==> config.mk <==
export PLATFORM = asap7
export DESIGN_NAME = hamming_dec_engine
export DESIGN_NICKNAME = d
export VERILOG_FILES = /design/src/rtl/hamming_pkg.sv /design/src/rtl/hamming_secded_core.sv /design/src/rtl/hamming_dec_engine.sv
export SDC_FILE = /design/constraint.sdc
export NUM_CORES = 1
export LEC_CHECK = 0
export BUFFER_PORTS_ARGS = -buffer_cell BUFx4_ASAP7_75t_R
export CORE_MARGIN = 1.5
export CORE_UTILIZATION = 53
export CORNER = TC
export DETAILED_ROUTE_END_ITERATION = 16
export MAX_ROUTING_LAYER = M5
export PLACE_DENSITY = 0.88
export SLEW_MARGIN = 30
export SYNTH_ARGS = -nofsm -noshare
export SYNTH_HDL_FRONTEND = slang
export SYNTH_SLANG_ARGS = --single-unit
==> constraint.sdc <==
# times in ps, capacitances in fF
create_clock -name clk -period 308 [get_ports clk]
set_input_delay 61.6 -clock clk [delete_from_list [all_inputs] [get_ports clk]]
set_output_delay 61.6 -clock clk [all_outputs]
set_load 1 [all_outputs]
==> src/rtl/hamming_pkg.sv <==
// Shared types and constants for the SECDED Hamming(16,11) decoder.
// Contents: FSM state enum, 2-bit status flag encodings, codeword geometry
// (widths and the Hamming positions that carry data bits).
package hamming_pkg;

  typedef enum logic [2:0] {
    ST_IDLE,
    ST_RD_LO,
    ST_RD_HI,
    ST_DECODE,
    ST_WR_LO,
    ST_WR_HI,
    ST_DONE
  } state_t;

  localparam logic [1:0] F_CLEAN  = 2'b00;
  localparam logic [1:0] F_SINGLE = 2'b01;
  localparam logic [1:0] F_DOUBLE = 2'b10;

  localparam int CW_BITS   = 16;
  localparam int DATA_BITS = 11;

  // Hamming position of data bit i: every non-power-of-two position 3..15.
  localparam int DATA_POS [DATA_BITS] = '{3, 5, 6, 7, 9, 10, 11, 12, 13, 14, 15};

endpackage

==> src/rtl/hamming_secded_core.sv <==
// Combinational SECDED Hamming(16,11) check/correct stage.
// Ports: cw (16-bit codeword) in; data (11-bit corrected data), flag
// (CLEAN/SINGLE/DOUBLE) and syndrome (failing Hamming position) out.
module hamming_secded_core
  import hamming_pkg::*;
(
  input  logic [CW_BITS-1:0]   cw,
  output logic [DATA_BITS-1:0] data,
  output logic [1:0]           flag,
  output logic [3:0]           syndrome
);

  logic                 parity;
  logic                 correct;
  logic [DATA_BITS-1:0] data_raw;
  logic [DATA_BITS-1:0] flip;

  always_comb begin
    syndrome[3] = ^cw[15:8];
    syndrome[2] = ^{cw[15:12], cw[7:4]};
    syndrome[1] = ^{cw[15:14], cw[11:10], cw[7:6], cw[3:2]};
    syndrome[0] = ^{cw[15], cw[13], cw[11], cw[9], cw[7], cw[5], cw[3], cw[1]};
    parity      = ^cw;

    flag    = F_CLEAN;
    correct = 1'b0;
    if (parity) begin
      // Odd overall parity: exactly one bit flipped. A zero syndrome means
      // p0 itself flipped, so no data bit needs repair.
      flag    = F_SINGLE;
      correct = 1'b1;
    end else if (syndrome != 4'd0) begin
      flag = F_DOUBLE;
    end

    // Only a syndrome pointing at a data position can change the data;
    // syndromes pointing at parity positions leave flip all-zero.
    for (int i = 0; i < DATA_BITS; i++) begin
      data_raw[i] = cw[DATA_POS[i]];
      flip[i]     = (int'(syndrome) == DATA_POS[i]);
    end

    data = correct ? (data_raw ^ flip) : data_raw;
  end

endmodule

==> src/rtl/hamming_dec_engine.sv <==
// Memory-driven SECDED decoder: reads N_WORDS 16-bit codewords starting at
// SRC_BASE, writes {flag, 000, d[10:8]} / d[7:0] pairs starting at DST_BASE.
// Ports: clk, reset (async active-low), Init (sync hold/restart), memory read
// (raddr/rdata) and write (waddr/wdata/we) ports, done, error counters.
module hamming_dec_engine
  import hamming_pkg::*;
#(
  parameter int W        = 8,
  parameter int A        = 8,
  parameter int N_WORDS  = 15,
  parameter int SRC_BASE = 30,
  parameter int DST_BASE = 0
) (
  input  logic         clk,
  input  logic         reset,
  input  logic         Init,
  output logic [A-1:0] raddr,
  input  logic [W-1:0] rdata,
  output logic [A-1:0] waddr,
  output logic [W-1:0] wdata,
  output logic         we,
  output logic         done,
  output logic [3:0]   single_cnt,
  output logic [3:0]   double_cnt
);

  localparam int KW = (N_WORDS > 1) ? $clog2(N_WORDS) : 1;

  state_t               state_q, state_d;
  logic [KW-1:0]        k_q;
  logic [W-1:0]         lo_q, hi_q;
  logic [DATA_BITS-1:0] data_q, dec_data;
  logic [1:0]           flag_q, dec_flag;
  logic [3:0]           syn_unused;
  logic                 last_word;
  logic [A-1:0]         word_off;

  hamming_secded_core u_core (
    .cw       ({hi_q, lo_q}),
    .data     (dec_data),
    .flag     (dec_flag),
    .syndrome (syn_unused)
  );

  assign last_word = (k_q == KW'(N_WORDS - 1));
  assign word_off  = A'(k_q) << 1;

  always_comb begin
    state_d = state_q;
    case (state_q)
      ST_IDLE:   state_d = ST_RD_LO;
      ST_RD_LO:  state_d = ST_RD_HI;
      ST_RD_HI:  state_d = ST_DECODE;
      ST_DECODE: state_d = ST_WR_LO;
      ST_WR_LO:  state_d = ST_WR_HI;
      ST_WR_HI:  state_d = last_word ? ST_DONE : ST_RD_LO;
      ST_DONE:   state_d = ST_DONE;
      default:   state_d = ST_IDLE;
    endcase
    if (Init) begin
      state_d = ST_IDLE;
    end
  end

  always_ff @(posedge clk or negedge reset) begin
    if (!reset) begin
      state_q <= ST_IDLE;
    end else begin
      state_q <= state_d;
    end
  end

  always_ff @(posedge clk or negedge reset) begin
    if (!reset) begin
      k_q        <= '0;
      lo_q       <= '0;
      hi_q       <= '0;
      data_q     <= '0;
      flag_q     <= F_CLEAN;
      single_cnt <= 4'd0;
      double_cnt <= 4'd0;
      done       <= 1'b0;
    end else if (Init) begin
      k_q        <= '0;
      single_cnt <= 4'd0;
      double_cnt <= 4'd0;
      done       <= 1'b0;
    end else begin
      case (state_q)
        ST_RD_LO: lo_q <= rdata;
        ST_RD_HI: hi_q <= rdata;
        ST_DECODE: begin
          data_q <= dec_data;
          flag_q <= dec_flag;
          if (dec_flag == F_SINGLE && single_cnt != 4'hF) begin
            single_cnt <= single_cnt + 4'd1;
          end
          if (dec_flag == F_DOUBLE && double_cnt != 4'hF) begin
            double_cnt <= double_cnt + 4'd1;
          end
        end
        ST_WR_HI: begin
          if (last_word) begin
            done <= 1'b1;
          end else begin
            k_q <= k_q + KW'(1);
          end
        end
        default: ;
      endcase
    end
  end

  // Memory port is decoded from the state register, so an asynchronous
  // reset kills an in-flight write in the same cycle.
  always_comb begin
    raddr = '0;
    waddr = '0;
    wdata = '0;
    we    = 1'b0;
    case (state_q)
      ST_RD_LO: raddr = A'(SRC_BASE) + word_off;
      ST_RD_HI: raddr = A'(SRC_BASE) + word_off + A'(1);
      ST_WR_LO: begin
        we    = 1'b1;
        waddr = A'(DST_BASE) + word_off;
        wdata = W'(data_q[7:0]);
      end
      ST_WR_HI: begin
        we    = 1'b1;
        waddr = A'(DST_BASE) + word_off + A'(1);
        wdata = W'({flag_q, 3'b000, data_q[10:8]});
      end
      default: ;
    endcase
  end

endmodule

==> results of run 1 <==
## layout by cell type (no fill, tap or decap), types with 4 or more instances in the layout
cell	instances
OA211x2	7
XNOR2x1	13
BUFx6f	17
TIEHIx1	45
NAND2x1	24
OR3x1	12
INVx2	5
DFFASRHQNx1	45
AO21x1	18
OR4x1	6
NOR2x1	17
OR5x1	5
BUFx4f	8
TIELOx1	5
INVx1	18
AND5x2	4
XNOR2x2	19
BUFx4	24
BUFx3	52
BUFx2	5
AND3x1	10
XOR2x2	12
AND2x2	7
AND5x1	5
AOI21x1	5
OA21x2	20
## layout make-up
cell class	count	area, um^2
timing repair buffer	101	10.4
multi-input combinational	203	24.1
sequential	45	17.1
fill	336	19.8
tie	50	2.19
inverter	24	1.17
tap	64	1.87
clock buffer	8	0.919
## sequential cells by signal (all words and copies together), names as in the netlist
register / count
double_cnt: 4
hi_q: 8
state_q: 3
flag_q: 2
single_cnt: 4
done: 1
data_q: 11
k_q: 4
lo_q: 8
## cell families after synthesis
logic type,after synthesis,share of synthesized area [%]
AOI/OAI and AO/OA,58,14.3
and+or+nand+nor,99,21.4
DFF,45,39.7
buffers and inverters,47,6.68
xor gates and xnor gates,46,17.7
other,2,0.204
## through the flow
stage	setup WS [ps]	cell area (um^2)
5_1_grt	-29.0	57.7
3_3_place_gp	-9.56	52.9
3_5_place_dp	-14.9	52.9
6_report	-23.5	57.7
2_1_floorplan	-10.5	45.1
4_1_cts	-16.8	55.9
## worst paths after layout
path / start / end / slack (ps) / cells past startpoint
worst max-delay path: lo_q[6] / data_q[3] / -24 / 7
worst max register to register: lo_q[6] / data_q[3] / -24 / 7
max in group asynchronous: reset / flag_q[1] / 259 / 1
worst min register to register: done / done / 57 / 1
min in group clk: Init / done / 22 / 2
worst min-delay path: reset / lo_q[4] / 18 / 1
## worst max-delay path: stages (launching register included)
cell         delay (ps)
DFFASRHQNx1          78
XOR2x1               36
XNOR2x1              30
XNOR2x1              35
BUFx6f               29
OR5x1                51
XOR2x2               36
AO21x1               18
## power breakdown
part / internal, mW / switching [mW] / leakage, nW
logic: 0.562 / 0.512 / 39.3
registers: 0.213 / 0.0420 / 7.68
clock network: 0.0518 / 0.0547 / 1.13
## layer usage
layer / up-vias / routed length, um / global-route usage (%) / part of all wire (%)
M1: 1191 / - / - / -
M2: 1694 / 301 / 15.0 / 35
M3: 218 / 467 / 14.4 / 54
M4: 30 / 76 / 1.46 / 8.7
M5: 0 / 24 / 1.67 / 2.8
M6: 0 / 0 / - / 0
M7: - / 0 / - / 0
## repair_timing
action	CTS	global route
resized for setup	28	19
pin swaps	25	20
setup buffers	13	8
setup endpoints to repair	30	37
## synthesized netlist by cell type
| cell | number | area share [%] |
|---|---|---|
| XNOR2x2 | 19 | 7.1 |
| OR2x2 | 1 | 0.20 |
| TIEHIx1 | 1 | 0.10 |
| OA21x2 | 20 | 4.7 |
| OR3x1 | 12 | 2.4 |
| DFFASRHQNx1 | 45 | 40 |
| AO21x1 | 18 | 3.7 |
| AOI21x1 | 5 | 1.4 |
| XOR2x1 | 2 | 0.81 |
| BUFx6f | 2 | 0.68 |
| BUFx2 | 21 | 3.6 |
| XNOR2x1 | 13 | 5.3 |
| INVx1 | 24 | 2.4 |
| XOR2x2 | 12 | 4.5 |
| AND4x1 | 1 | 0.24 |
| OR4x1 | 6 | 1.4 |
| OA211x2 | 7 | 1.9 |
| AND4x2 | 1 | 0.27 |
| NAND2x1 | 24 | 4.9 |
| AND2x2 | 9 | 1.8 |
| OR5x1 | 5 | 1.4 |
| TIELOx1 | 1 | 0.10 |
| AO21x2 | 3 | 0.71 |
| AND5x1 | 9 | 2.4 |
| AND3x1 | 13 | 2.6 |
| OAI21x1 | 2 | 0.54 |
| NOR2x1 | 18 | 3.7 |
| AOI221x1 | 3 | 1.4 |
==> reports/qor.yml, run 1 <==
status:
  status: "complete, but fails checks"
  violations: "setup timing"
detailed_routing:
  wl_per_cell_um: 1.76
  drc_errors: 0
  num_vias: 3133
  first_pass_iters: 4
  drtIter0Drc: 49
  postRouteAntennaNets: 0
  vias_per_cell: 6.33
  wl_um: 870
sta:
  hold_viol_final: 0
  tns_ps: -310
  hold_ws_ps: 17.6
  fmax_mhz: 3020
  period_minus_slack_ps: 332
  tightest_slew_ps: 106
  clock_skew_ps: 6.91
  rsz0062_at_grt: "yes"
  relSlewSlack_pct: 66.9
  setup_ws_ps: -23.5
  drv_slew: 0
  setup_viol: 26
  min_period_over_period_pct: 108
worst_setup_path:
  worstSetupPathType: "register to register"
  start_kind: "register"
  cp.arrival_ps: 371
  endpoint_kind: "register"
  cp.required_ps: 347
  worstPathMaxFanout: 10
clock_tree:
  clockBufferDepth: 2
  clkLatencyLatePin_ps: 56
  clk_pin_slew_worst_paths_ps: 39
  hold_buffers: 0
  cts_made_buffers: 5
  h-tree-depth: 2
  clock-sinks: 45
  cts_root_buffer: "BUFx2"
  cts_tree: "built"
final_layout:
  nets: 441
  syn2layout_area_growth_pct: 34.2
  diodes: 0
  utilization_pct: 74.5
  layout-drive-gt1-share_pct: 45.2
  fin_cells: 495
floorplan:
  die_h_um: 12.0
  row_count: 32
  start_util_pct: 55.5
  die_w_um: 12.0
  die_area_um2: 144
  core_area_um2: 77.4
  io_pins: 45
hold_path:
  min_path_type: "primary input to asynchronous set/reset pin"
global_routing:
  first_global_vias: 2872
  grt_max_degree: 46
  grtUsageTotal_pct: 8.76
  grt-ovfl-total: 0
  grt_pass1_wl_mm: 1.33
place:
  dp_hpwl_um: 619
  gp_congestion: 0.579
  dp_cells: 466
  io_buffers: 39
power:
  leakagePower_nw: 48.1
  total_power_mw: 1.44
  power_density_nw_per_um2: 24900
  vdd_ir_drop_max_v: 0.0132
logic_synthesis:
  synthesis.area_per_instance_um2: 0.145
  synth.distinct_cells: 28
  ys_ff_latch: 45
  synth-seq-area-share_pct: 39.7
  yosys_warnings: 1
  netlist_area_um2: 43.0
  synthCells: 297
flow_run:
  cap_violations: 0
Power figures use the tool's default switching activity.
==> inputs of run 2 (changes only) <==
ABC_AREA = 1   (was unset)
CTS_CLUSTER_SIZE = 28   (was unset)
PLACE_DENSITY = 0.87   (was 0.88)
==> reports/qor.yml, run 2 <==
final_layout:
  layout-drive-gt1-share_pct: 39.7  # was 45.2%
  multi_input_area_um2: 26.9  # was 24.1 um^2
  regArea_um2: 17.1  # unchanged
  reg_top3: "data_q (11), hi_q (8), lo_q (8)"  # unchanged
  regMostFlops: "data_q"  # unchanged
  syn2layout_area_growth_pct: 30.5  # was 34.2%
  fin_cells: 536  # was 495
  filler_cell_count: 405  # was 336
  layout_common_cells: "DFFASRHQNx1, TIEHIx1, BUFx3"  # was BUFx3, DFFASRHQNx1, TIEHIx1
  largest_register_ffs: 11  # unchanged
  diodes: 0  # unchanged
  nets: 478  # was 441
logic_synthesis:
  netlist_area_um2: 46.1  # was 43.0 um^2
  synthCells: 335  # was 297
  async_flop_share_pct: 100  # unchanged
  synth_commonest_cells: "DFFASRHQNx1, INVx1, XOR2x2"  # was DFFASRHQNx1, INVx1, NAND2x1
  yosys_warnings: 1  # unchanged
  synth.most_common_cell: "DFFASRHQNx1"  # unchanged
  yosysTopAreaCellShare_pct: 37.0  # was 39.7%
  yosys.area.top_type: "DFFASRHQNx1"  # unchanged
  synth.distinct_cells: 27  # was 28
  ys_top_cells_by_area: "DFFASRHQNx1, XOR2x2, AO21x1"  # was DFFASRHQNx1, XNOR2x2, XNOR2x1
  synthesis.area_per_instance_um2: 0.138  # was 0.145 um^2
  synth_top_flop_cell: "DFFASRHQNx1"  # unchanged
  ys_ff_latch: 45  # unchanged
  synth-seq-area-share_pct: 37.0  # was 39.7%
worst_setup_path:
  r2r_cells: 7  # unchanged
  worstPathMaxFanout: 4  # was 10
  endpoint_kind: "output port"  # was register
  worstSetupPathType: "register to output port"  # was register to register
  rrSetupSlack_ps: -6  # was -24 ps
  cp.required_ps: 246  # was 347 ps
  cp.arrival_ps: 261  # was 371 ps
  slowest_stage: "DFFASRHQNx1"  # unchanged
  cp_cell_sequence: "BUFx3, AND3x2, NOR2x2, BUFx6f, AOI21x1, BUFx4f"  # was XOR2x1, XNOR2x1, XNOR2x1, BUFx6f, OR5x1, XOR2x2, AO21x1
  slowest_delay_ps: 73  # was 78 ps
  r2r-start: "lo_q[5]"  # was lo_q[6]
  r2r-end: "single_cnt[0]"  # was data_q[3]
  start_kind: "register"  # unchanged
global_routing:
  first_global_vias: 3256  # was 2872
  grtUsageTotal_pct: 10.5  # was 8.76%
  grt-ovfl-total: 0  # unchanged
  grt_max_degree: 46  # unchanged
  grt_pass1_wl_mm: 1.59  # was 1.33 mm
hold_path:
  holdPathStages: 2
  min_from: "Init"
  worstHoldEndpoint: "double_cnt[3]"
  min_path_type: "primary input to register"  # was primary input to asynchronous set/reset pin
sta:
  tightest_slew_ps: 120  # was 106 ps
  rsz0062_at_grt: "yes"  # unchanged
  relSlewSlack_pct: 62.5  # was 66.9%
  hold_viol_final: 0  # unchanged
  clock_skew_ps: 6.03  # was 6.91 ps
  min_period_over_period_pct: 105  # was 108%
  period_minus_slack_ps: 323  # was 332 ps
  setup_viol: 27  # was 26
  fmax_mhz: 3100  # was 3020 MHz
  drv_slew: 0  # unchanged
  setup_ws_ps: -14.5  # was -23.5 ps
  hold_ws_ps: 14.8  # was 17.6 ps
place:
  io_buffers: 39  # unchanged
  gp_congestion: 0.593  # was 0.579
  dp_hpwl_um: 740  # was 619 um
  dp_cells: 511  # was 466
  pre_cts_ws_ps: -12.5  # was -14.9 ps
detailed_routing:
  wl_um: 959  # was 870 um
  wl_per_cell_um: 1.79  # was 1.76 um
  first_pass_iters: 4  # unchanged
  drc_errors: 0  # unchanged
  drtIter0Drc: 65  # was 49
  postRouteAntennaNets: 0  # unchanged
  num_vias: 3362  # was 3133
  vias_per_cell: 6.27  # was 6.33
floorplan:
  die_w_um: 12.3  # was 12.0 um
  core_area_um2: 85.3  # was 77.4 um^2
  die_area_um2: 152  # was 144 um^2
  io_pins: 45  # unchanged
  die_h_um: 12.3  # was 12.0 um
  row_count: 34  # was 32
  start_util_pct: 54.1  # was 55.5%
clock_tree:
  cts_made_buffers: 5  # unchanged
  cts_root_buffer: "BUFx2"  # unchanged
  h-tree-depth: 2  # unchanged
  clk_pin_slew_worst_paths_ps: 41  # was 39 ps
  cts_tree: "built"  # unchanged
  clockBufferDepth: 2  # unchanged
  clkLatencyLatePin_ps: 57  # was 56 ps
  clock-sinks: 45  # unchanged
flow_run:
  cap_violations: 0  # unchanged
status:
  status: "complete, but fails checks"  # unchanged
  violations: "setup timing"  # unchanged
## run 2: changes by cell type after synthesis, sizes merged, moves of 10 or more
cell and change:
AND3 +15, AO21 +11, AOI21 +11, INV +18, NOR2 +10, NOR3 +11, OA21 -11, OAI21 +13
OR3 -10, XNOR2 -28, XOR2 +21
## run 2: area by class of cell
type,instances,share of cell area [%]
sequential,45,28.4
tie,50,3.64
multi-input combinational,231,44.8
inverter,42,3.22
clock buffer,8,1.41
timing repair buffer,92,15.3
tap,68,3.30
## run 2: how the worst max path moves through the flow
stage                          start  cells past startpoint            end
final                     state_q[0]                      6       raddr[5]
after global routing      state_q[2]                      5       wdata[7]
after CTS                 state_q[0]                      6       raddr[5]
after detailed placement     lo_q[7]                      9      data_q[9]
after global placement       lo_q[7]                      9      data_q[9]
after floorplan              hi_q[7]                      8  single_cnt[2]
## run 2: cell families after synthesis
logic type | after synthesis | share of synthesized area, %
and+or+nand+nor | 112 | 24.5
AOI/OAI and AO/OA | 80 | 18.3
buffers and inverters | 57 | 6.45
DFF | 45 | 37.0
xor gates and xnor gates | 39 | 13.6
other | 2 | 0.190
## run 2: metal layers
metal	vias up	wire, um	global-route usage (%)
M1	1290	-	-
M2	1852	340	17.7
M3	193	506	17.2
M4	27	80	1.79
M5	0	32	2.33
M6	0	0	-
M7	-	0	-
## run 2: through the flow
stage                     setup TNS [ps]  utilization [%]  cell area, um^2
after floorplan                    -50.9                -             48.3
after global placement             -20.8             66.2             56.4
after detailed placement            -105             66.2             56.4
after CTS                           -165             70.2             59.9
after global routing                -527             70.6             60.2
final                               -193             70.6             60.2
## run 2: worst max-delay path: cells and delay by family, from the launching register on
kind	cells	cell delay [ps]
compound gates	1	14
buf+inv	3	66
flops	1	73
simple gates	2	49
## run 2: timing repair
item	in CTS	in global routing
setup buffers	16	1
hold buffers	0	0
endpoints found under the setup margin	31	39
gates resized for setup	31	6
pin swaps	23	7
cloned	0	0
Power of run 2 is left out: the tool's default activity adds up to more than one toggle a clock period on the data nets, which glitch-free logic cannot reach.
